$ cat src/rtl/afu_rd_arb_pkg.sv
// Shared types and mdata packing helpers for the AFU read arbiter.
// Default widths here also seed the top-level parameter defaults.
package afu_rd_arb_pkg;

  localparam int unsigned PKG_CH_ID_W  = 4;
  localparam int unsigned PKG_MDATA_W  = 16;
  localparam int unsigned PKG_TAG_W    = PKG_MDATA_W - PKG_CH_ID_W;
  localparam int unsigned PKG_MAX_OUTST = 32;
  localparam int unsigned OUTST_W      = $clog2(PKG_MAX_OUTST) + 1;

  typedef logic [PKG_CH_ID_W-1:0] ch_id_t;

  function automatic logic [PKG_MDATA_W-1:0] pack_mdata(ch_id_t id, logic [PKG_TAG_W-1:0] tag);
    return {id, tag};
  endfunction

  function automatic ch_id_t unpack_id(logic [PKG_MDATA_W-1:0] mdata);
    return mdata[PKG_MDATA_W-1 -: PKG_CH_ID_W];
  endfunction

  function automatic logic [PKG_TAG_W-1:0] unpack_tag(logic [PKG_MDATA_W-1:0] mdata);
    return mdata[PKG_TAG_W-1:0];
  endfunction

endpackage

$ cat src/rtl/rr_arbiter.sv
// Round-robin arbiter: one-hot grant to the first requester after the last winner.
// The last-grant pointer moves only when a grant is taken with advance high.
module rr_arbiter #(
  parameter int unsigned N = 4
) (
  input  logic         clk,
  input  logic         rst,
  input  logic [N-1:0] req,
  input  logic         advance,
  output logic [N-1:0] gnt
);

  localparam int unsigned IW = $clog2(N);

  logic [IW-1:0] last_q, last_d;
  logic [IW-1:0] cand;
  logic [IW-1:0] win;
  logic          found;

  always_comb begin
    gnt   = '0;
    cand  = '0;
    win   = last_q;
    found = 1'b0;
    for (int unsigned k = 1; k <= N; k++) begin
      cand = IW'((32'(last_q) + k) % N);
      if (!found && req[cand]) begin
        found     = 1'b1;
        gnt[cand] = 1'b1;
        win       = cand;
      end
    end
    last_d = (advance && found) ? win : last_q;
  end

  // Reset to N-1 so channel 0 is searched first.
  always_ff @(posedge clk) begin
    if (rst) begin
      last_q <= IW'(N - 1);
    end else begin
      last_q <= last_d;
    end
  end

endmodule

$ cat src/rtl/afu_rd_arbiter.sv
// Shares one host read port among NUM_CH channels: credit-limited round-robin issue
// with channel-ID tagging, and registered response routing back by mdata ID.
module afu_rd_arbiter
  import afu_rd_arb_pkg::*;
#(
  parameter int unsigned NUM_CH    = 4,
  parameter int unsigned ADDR_W    = 48,
  parameter int unsigned MDATA_W   = PKG_MDATA_W,
  parameter int unsigned CH_ID_W   = PKG_CH_ID_W,
  parameter int unsigned MAX_OUTST = PKG_MAX_OUTST,
  parameter int unsigned DATA_W    = 512,
  parameter int unsigned CNT_W     = 32
) (
  input  logic                                         clk,
  input  logic                                         rst,
  input  logic [NUM_CH-1:0]                            ch_en,
  input  logic [NUM_CH-1:0]                            ch_req_valid,
  output logic [NUM_CH-1:0]                            ch_req_ready,
  input  logic [NUM_CH*ADDR_W-1:0]                     ch_req_addr,
  input  logic [NUM_CH*(MDATA_W-CH_ID_W)-1:0]          ch_req_tag,
  input  logic                                         req_rd_available,
  output logic                                         req_rd_en,
  output logic [ADDR_W-1:0]                            req_rd_addr,
  output logic [MDATA_W-1:0]                           req_rd_mdata,
  input  logic                                         resp_rd_valid,
  input  logic [DATA_W-1:0]                            resp_rd_data,
  input  logic [MDATA_W-1:0]                           resp_rd_mdata,
  output logic [NUM_CH-1:0]                            ch_resp_valid,
  output logic [DATA_W-1:0]                            ch_resp_data,
  output logic [MDATA_W-CH_ID_W-1:0]                   ch_resp_tag,
  output logic [NUM_CH*($clog2(MAX_OUTST)+1)-1:0]      ch_outst,
  output logic [NUM_CH*CNT_W-1:0]                      ch_rd_count
);

  localparam int unsigned TAG_W = MDATA_W - CH_ID_W;
  localparam int unsigned OW    = $clog2(MAX_OUTST) + 1;
  localparam logic [OW-1:0] OUTST_MAX = OW'(MAX_OUTST);

  logic [OW-1:0]      outst_q [NUM_CH];
  logic [CNT_W-1:0]   cnt_q   [NUM_CH];
  logic [NUM_CH-1:0]  elig, arb_req, gnt, dec;
  logic [ADDR_W-1:0]  sel_addr;
  logic [TAG_W-1:0]   sel_tag;
  logic [CH_ID_W-1:0] sel_id;
  logic [CH_ID_W-1:0] resp_id;

  logic               req_en_q;
  logic [ADDR_W-1:0]  addr_q;
  logic [MDATA_W-1:0] mdata_q;
  logic [NUM_CH-1:0]  resp_valid_q;
  logic [DATA_W-1:0]  resp_data_q;
  logic [TAG_W-1:0]   resp_tag_q;
  logic               err_q;

  always_comb begin
    resp_id = resp_rd_mdata[MDATA_W-1 -: CH_ID_W];
    for (int unsigned i = 0; i < NUM_CH; i++) begin
      elig[i] = ch_en[i] & ch_req_valid[i] & (outst_q[i] < OUTST_MAX);
      // Responses for unknown channels or with no credit outstanding are dropped.
      dec[i]  = resp_rd_valid & (resp_id == CH_ID_W'(i)) & (outst_q[i] != '0);
    end
    arb_req = elig & {NUM_CH{req_rd_available & ~rst}};
  end

  rr_arbiter #(
    .N (NUM_CH)
  ) u_rr (
    .clk     (clk),
    .rst     (rst),
    .req     (arb_req),
    .advance (req_rd_available),
    .gnt     (gnt)
  );

  always_comb begin
    sel_addr = '0;
    sel_tag  = '0;
    sel_id   = '0;
    for (int unsigned i = 0; i < NUM_CH; i++) begin
      if (gnt[i]) begin
        sel_addr = ch_req_addr[i*ADDR_W +: ADDR_W];
        sel_tag  = ch_req_tag[i*TAG_W +: TAG_W];
        sel_id   = CH_ID_W'(i);
      end
    end
  end

  always_ff @(posedge clk) begin
    if (rst) begin
      req_en_q     <= 1'b0;
      addr_q       <= '0;
      mdata_q      <= '0;
      resp_valid_q <= '0;
      resp_data_q  <= '0;
      resp_tag_q   <= '0;
      err_q        <= 1'b0;
      for (int unsigned i = 0; i < NUM_CH; i++) begin
        outst_q[i] <= '0;
        cnt_q[i]   <= '0;
      end
    end else begin
      req_en_q     <= |gnt;
      resp_valid_q <= dec;
      if (|gnt) begin
        addr_q  <= sel_addr;
        mdata_q <= {sel_id, sel_tag};
      end
      if (resp_rd_valid) begin
        resp_data_q <= resp_rd_data;
        resp_tag_q  <= resp_rd_mdata[TAG_W-1:0];
      end
      if (resp_rd_valid && !(|dec)) begin
        err_q <= 1'b1;
      end
      for (int unsigned i = 0; i < NUM_CH; i++) begin
        outst_q[i] <= outst_q[i] + OW'(gnt[i]) - OW'(dec[i]);
        cnt_q[i]   <= cnt_q[i] + CNT_W'(gnt[i]);
      end
    end
  end

  assign ch_req_ready  = gnt;
  assign req_rd_en     = req_en_q;
  assign req_rd_addr   = addr_q;
  assign req_rd_mdata  = mdata_q;
  assign ch_resp_valid = resp_valid_q;
  assign ch_resp_data  = resp_data_q;
  assign ch_resp_tag   = resp_tag_q;

  for (genvar g = 0; g < NUM_CH; g++) begin : g_flat
    assign ch_outst[g*OW +: OW]         = outst_q[g];
    assign ch_rd_count[g*CNT_W +: CNT_W] = cnt_q[g];
  end

endmodule

$ cat config.mk
export PLATFORM = ihp-sg13g2
export DESIGN_NAME = afu_rd_arbiter
export DESIGN_NICKNAME = d
export VERILOG_FILES = /design/src/rtl/afu_rd_arb_pkg.sv /design/src/rtl/rr_arbiter.sv /design/src/rtl/afu_rd_arbiter.sv
export SDC_FILE = /design/constraint.sdc
export NUM_CORES = 1
export LEC_CHECK = 0
export ABC_AREA = 1
export BUFFER_PORTS_ARGS = -buffer_cell sg13g2_buf_2
export CAP_MARGIN = 30
export CORE_AREA = 20 20 507 510
export DETAILED_ROUTE_END_ITERATION = 8
export DIE_AREA = 0 0 527 530
export GPL_TIMING_DRIVEN = 0
export PLACE_DENSITY = 0.47
export SYNTH_ARGS = -nofsm -noshare
export SYNTH_HDL_FRONTEND = slang
export SYNTH_HIERARCHICAL = 1
export SYNTH_SLANG_ARGS = --single-unit
$ cat constraint.sdc
create_clock -name clk -period 3.9 [get_ports clk]
set_input_delay 0.39 -clock clk [delete_from_list [all_inputs] [get_ports clk]]
set_output_delay 0.39 -clock clk [all_outputs]
set_load 0.01 [all_outputs]
==> results of run 1 <==
==> sequential cells by signal, summed over array words and instances, names as in the netlist <==
| signal | count |
|---|---|
| req_rd_addr | 48 |
| req_rd_mdata | 14 |
| u_rr/last_q | 2 |
| ch_resp_tag | 12 |
| cnt_q | 128 |
| ch_resp_data | 512 |
| outst_q | 24 |
| req_rd_en | 1 |
| ch_resp_valid | 4 |
==> metrics by stage <==
stage / setup slack, ps / power, uW
after floorplan: 339 / 13500
after global placement: -1290 / 15700
after detailed placement: -1480 / 15900
after CTS: 26.0 / 22600
after global routing: -94.3 / 23400
final: 119 / 22600
==> where the power goes <==
part           total [uW]  internal [uW]  switching (uW)
clock                6730           4250            2480
sequential          11500          11200             274
combinational        4360           1510            2850
==> cells by family after synthesis <==
| group | count (synthesis) |
|---|---|
| xor gates and xnor gates | 23 |
| AOI/OAI and AO/OA | 1258 |
| DFF | 745 |
| buffers and inverters | 1070 |
| muxes | 1 |
| other | 3 |
| and+or+nand+nor | 762 |
==> path summary, 6_finish.rpt <==
path | startpoint | endpoint | cells past startpoint
hold / removal | resp_rd_data[372] | ch_resp_data[372]$_SDFFE_PP0P_ | 3
setup reg to reg | outst_q[3][5]$_SDFF_PP0_ | cnt_q[3][5]$_SDFF_PP0_ | 45
hold reg to reg | req_rd_addr[21]$_SDFFE_PP0P_ | req_rd_addr[21]$_SDFFE_PP0P_ | 2
setup / recovery | rst | cnt_q[3][5]$_SDFF_PP0_ | 50
==> cell type report <==
type                       instances  area [um2]
inverter                         799        4360
fill                           15600      147000
clock inverter                     1        5.44
clock buffer                     114        5170
antenna                            5        27.2
buffer                           271        2120
multi-input combinational       2044       18500
sequential                       745       36500
tie                              747        5420
timing repair buffer            1842       16200
==> cells in the final DEF (no fill, tap or decap), drive strengths merged <==
cell type / Yosys / routed
buf: 271 / 2227
inv: 799 / 800
tiehi: 2 / 745
dfrbpq: 745 / 745
o21ai: 571 / 571
a21oi: 564 / 564
nor2: 237 / 237
nand2: 213 / 213
nor3: 156 / 156
a22oi: 99 / 99
nand3: 86 / 86
nor2b: 22 / 22
and2: 20 / 20
a221oi: 20 / 20
nand4: 15 / 15
xor2: 12 / 12
xnor2: 11 / 11
antennanp: 0 / 5
nor4: 5 / 5
a21o: 4 / 4
nand2b: 4 / 4
and3: 3 / 3
tielo: 1 / 2
mux2: 1 / 1
nand3b: 1 / 1
==> critical path, delay by kind of cell <==
family / cells / cell delay, ps
buffers and inverters: 35 / 2350
AND/OR/NAND/NOR: 15 / 1250
==> metal layers <==
| layer | global-route usage | vias up | share of wire |
|---|---|---|---|
| Metal5 | 0.000396 | - | 0.0042 |
| Metal4 | 0.00464 | 104 | 0.036 |
| Metal3 | 0.228 | 922 | 0.51 |
| Metal2 | 0.264 | 16700 | 0.45 |
| Metal1 | - | 17800 | - |
==> what timing repair did <==
item	CTS	global route
setup buffers	35	47
endpoints found under the setup margin	135	73
pin swaps	12	24
resized for setup	11	16
==> metrics.md, run 1 <==
| Metric | Value |
|---|---|
| Antenna-violating nets left | 0 |
| Largest net degree at the start of global routing | 17 |
| Ys flop type | dfrbpq_1 |
| Sequential share of the synthesized area | 0.595 |
| I/O Pins | 1529 |
| Final setup fails | 0 |
| Share of cells above drive strength 1 | 0.261 |
| Root Buffer | buf_16 |
| R2r setup slk | 210 ps |
| GRT Util Overall | 0.123 |
| # Taps | 0 |
| Syn avg cell area | 15.9 um2 |
| Worst VDD drop | 8.53 mV |
| Area growth, synth to finish | 43.8% |
| Fraction of the mapped netlist area in simple logic gates | 0.104 |
| Failing checks | max-fanout violations |
| Critical path fanouts, max | 8 |
| Min Clock Period, post-route | 3780 ps |
| LEAKAGE | 9.59 uW |
| Cell Area, Synth | 0.0614 mm2 |
| Max-fanout violation count | 1 |
| Final hold vios | 0 |
| Most frequent cell after synthesis | inv_1 |
| Synth warn | 4 |
| CTS Buffer Depth | 3 |
| Pins Over Slew Limit | 0 |
| Non-filler cells, final | 6568 |
| Starting density of the core | 0.261 |
| Metal2 wire length | 126 mm |
| PortBufs | 1525 |
| Metal3 routed WL | 141 mm |
| Crit path capture type | flop |
| Hold_ws | 187 ps |
| Vias in the first global route | 36200 |
| Max-slew headroom | 0.787 |
| Slowest stage delay, CP | 160 ps |
| Core Region | 0.235 mm2 |
| Worst-Skew Late Latency | 370 ps |
| Max cap viols | 0 |
| Routed Wire Length | 278 mm |
| Crit-path most repeated cell | buf_1 |
| Die height | 530 um |
| Total power per unit cell area | 256 mW/mm2 |
| Compound-cell area share of the yosys netlist | 0.191 |
| Metal4 wire length | 9.87 mm |
| Critical Path RT | 4140 ps |
| Grt ovf | 0 |
| CTS tree | done |
| # nets final | 7341 |
| Cts hold-fix bufs | 0 |
| Kind of critical path | in -> reg |
| Vias per cell | 5.41 |
| XOR/XNOR Fraction of Synth Area | 0.00544 |
| Arrival @ worst endpoint | 4020 ps |
| H-tree depth | 4 |
| Finished Core Util | 0.375 |
| TritonRoute pass-1 iters | 5 |
| Setup TNS | 0 ps |
| Post-DP HPWL | 242 mm |
| Synth top area cells | dfrbpq_1, o21ai_1, a21oi_1 |
| CTS sink count | 745 |
| Placed Instances | 6366 |
| Drt drc | 0 |
| Die area | 0.279 mm2 |
| Fmax achieved | 264 MHz |
| Final RePlAce weighted congestion | 0.706 |
| Crit share post-route | 0.969 |
| Reg clk slew, reported paths | 30 ps |
| Status | finished with violations |
| Synth cell count leaders | inv_1, dfrbpq_1, o21ai_1 |
| Area share of the largest cell type after synthesis | 0.595 |
| Initial antenna violation count | 49 |
| Worst slew pin tran | 534 ps |
| Synth cell types | 37 |
| Die X | 527 um |
| Number of buffers created by CTS | 111 |
| Final Skew | 11.9 ps |
| Iter 0 DRT Violations | 1997 |
| Placed instance area | 0.0823 mm2 |
| Drt wl/cell | 42.3 um |
| Mapped Cells | 3862 |
| Vias | 35500 |
| Row cnt | 128 |
| Worst setup SP type | input pin |
| Synth Register Bits | 745 |
| Leading area contributor after synthesis | dfrbpq_1 |
| First-pass GRT wire length | 360 mm |
| Final Cell Area | 0.0883 mm2 |
| Main combinational cell family by area after synthesis | compound AO/OA/AOI/OAI gates |
| Mux share of post-synthesis cell area | 0.000296 |
| Worst min path class | in -> reg |
| CP max stage cell | nor3_2 |
No activity file was read; power rests on OpenSTA's default activity.
==> inputs of run 2 (changes only) <==
--- a/config.mk
+++ b/config.mk
@@ -13,6 +13,7 @@
 export DIE_AREA = 0 0 527 530
 export GPL_TIMING_DRIVEN = 0
 export PLACE_DENSITY = 0.47
+export SETUP_SLACK_MARGIN = 0.15
 export SYNTH_ARGS = -nofsm -noshare
 export SYNTH_HDL_FRONTEND = slang
 export SYNTH_HIERARCHICAL = 1
==> metrics.md, run 2 (synthesized netlist as in run 1, its figures left out) <==
| Metric | Value |
|---|---|
| Reg2Reg Capture Point | cnt_q[3][7]$_SDFF_PP0_ |
| Final RePlAce weighted congestion | 0.706 |
| Largest net degree at the start of global routing | 17 |
| I/O Pins | 1529 |
| Status | finished with violations |
| Slowest stage delay, CP | 140 ps |
| Most frequent cells in the layout | buf_2, inv_1, tiehi, dfrbpq_1, o21ai_1 |
| R2r startpoint | outst_q[3][5]$_SDFF_PP0_ |
| Max-fanout violation count | 1 |
| Vias per cell | 5.41 |
| Pre-CTS worst setup slack | -1480 ps |
| P_sw | 5620 uW |
| Row cnt | 128 |
| Non-filler cells, final | 6555 |
| Buffers & Inverters on Critical Path | 32 |
| Routed Wire Length | 278 mm |
| Grt ovf | 0 |
| Worst min path class | in -> reg |
| CTS Buffer Depth | 3 |
| Commonest non-fill, non-tap cell in the layout | buf_2 |
| Worst Reg-to-Reg Cells | 42 |
| Worst Hold Path EP | ch_resp_data[372]$_SDFFE_PP0P_ |
| Final setup margin | 363 ps |
| Die X | 527 um |
| CP max stage cell | nor3_2 |
| Critical path fanouts, max | 8 |
| Initial antenna violation count | 49 |
| First-pass GRT wire length | 360 mm |
| TritonRoute pass-1 iters | 4 |
| # Taps | 0 |
| WHS Path Cells | 3 |
| Worst-Skew Late Latency | 380 ps |
| Max reg flops | 512 |
| Max cap viols | 0 |
| GRT Util Overall | 0.123 |
| Die height | 530 um |
| Instance count on the critical path | 47 |
| Fmax achieved | 283 MHz |
| Total power per unit cell area | 256 mW/mm2 |
| PortBufs | 1525 |
| # fillers | 15600 |
| Min Clock Period, post-route | 3540 ps |
| Reg clk slew, reported paths | 30 ps |
| Kind of critical path | in -> reg |
| Drt drc | 0 |
| Area growth, synth to finish | 43.7% |
| Iter 0 DRT Violations | 1865 |
| Root Buffer | buf_16 |
| Hold wc startpoint | resp_rd_data[372] |
| Die area | 0.279 mm2 |
| Critical Path RT | 4150 ps |
| Antenna-violating nets left | 0 |
| Final hold vios | 0 |
| Worst VDD drop | 8.53 mV |
| Vias | 35400 |
| GRT Metal4 Usage | 0.00464 |
| Max-slew headroom | 0.778 |
| Reg power frac | 0.508 |
| H-tree depth | 4 |
| Crit-path most repeated cell | buf_1 |
| Worst slew pin tran | 557 ps |
| Failing checks | max-fanout violations |
| Crit share post-route | 0.907 |
| Routing usage on Metal3 | 0.228 |
| Gate power share | 0.194 |
| LEAKAGE | 9.60 uW |
| Final Skew | 12.8 ps |
| Arrival @ worst endpoint | 3790 ps |
| CP delay by family, top | buffers and inverters |
| Worst setup SP type | input pin |
| GR Util Metal2 | 0.264 |
| Vias in the first global route | 36200 |
| Core Region | 0.235 mm2 |
| Starting density of the core | 0.261 |
| Clock share of power | 0.298 |
| GR peak layer | Metal2 |
| Share of cells above drive strength 1 | 0.263 |
| Internal power | 16900 uW |
| Pins Over Slew Limit | 0 |
| # nets final | 7328 |
| Final setup fails | 0 |
| Number of buffers created by CTS | 111 |
| R2r setup slk | 440 ps |
| RSZ-0062 raised after global routing | true |
| CTS sink count | 745 |
| Post-DP HPWL | 242 mm |
| Placed Instances | 6366 |
| Drt wl/cell | 42.4 um |
| Switching Share | 0.249 |
| CTS tree | done |
| Crit path capture type | flop |
==> run 2: tightest hold or removal path, delay by kind of cell <==
kind / cells / cell delay [ps]
buffers and inverters: 2 / 90
AO/OA/AOI/OAI: 1 / 50
==> run 2: through the flow <==
step | hold slack (ps) | TNS (ps) | util | power, uW | cell area, um2
2_1_floorplan | 295 | 0 | - | 13500 | 66800
3_3_place_gp | 287 | -95000 | 0.342 | 15700 | 80600
3_5_place_dp | 290 | -151650 | 0.350 | 15900 | 82300
4_1_cts | 47.4 | 0 | 0.373 | 22600 | 87800
5_1_grt | 55.7 | 0 | 0.375 | 23400 | 88200
6_report | 186 | 0 | 0.375 | 22600 | 88200
==> run 2: timing repair <==
item,4_1_cts,5_1_grt
setup buffers,38,31
gates resized for setup,14,27
endpoints found under the setup margin,149,80
hold endpoints to repair,0,0
hold buffers,0,0
pin swaps,17,37
==> run 2: worst max-delay path by stage <==
stage	startpoint	to
after floorplan	rst	cnt_q[3][30]$_SDFF_PP0_
after global placement	rst	cnt_q[3][30]$_SDFF_PP0_
after detailed placement	rst	cnt_q[3][30]$_SDFF_PP0_
after CTS	rst	cnt_q[3][30]$_SDFF_PP0_
after global routing	rst	cnt_q[2][30]$_SDFF_PP0_
final	rst	cnt_q[3][7]$_SDFF_PP0_
==> run 2: power by group through the flow <==
stage | registers [uW] | logic, uW | clock network (uW)
2_1_floorplan | 11600 | 1970 | 0
4_1_cts | 11500 | 4360 | 6810
6_report | 11500 | 4370 | 6730
5_1_grt | 11500 | 4810 | 7080
3_5_place_dp | 11500 | 4330 | 0
3_3_place_gp | 11500 | 4140 | 0
==> run 2: cell type report <==
| type | count | area (um2) | share of cell area |
|---|---|---|---|
| sequential | 745 | 36500 | 0.414 |
| buffer | 271 | 2120 | 0.0241 |
| antenna | 5 | 27.2 | 0.000309 |
| clock buffer | 114 | 5170 | 0.0586 |
| clock inverter | 1 | 5.44 | 0.0000617 |
| tie | 747 | 5420 | 0.0615 |
| timing repair buffer | 1829 | 16100 | 0.183 |
| multi-input combinational | 2044 | 18500 | 0.210 |
| inverter | 799 | 4370 | 0.0495 |
==> run 2: metal layers <==
metal   part of all wire  routed length (um)
Metal4             0.035                9630
Metal3              0.51              141000
Metal5            0.0044                1220
Metal2              0.45              126000
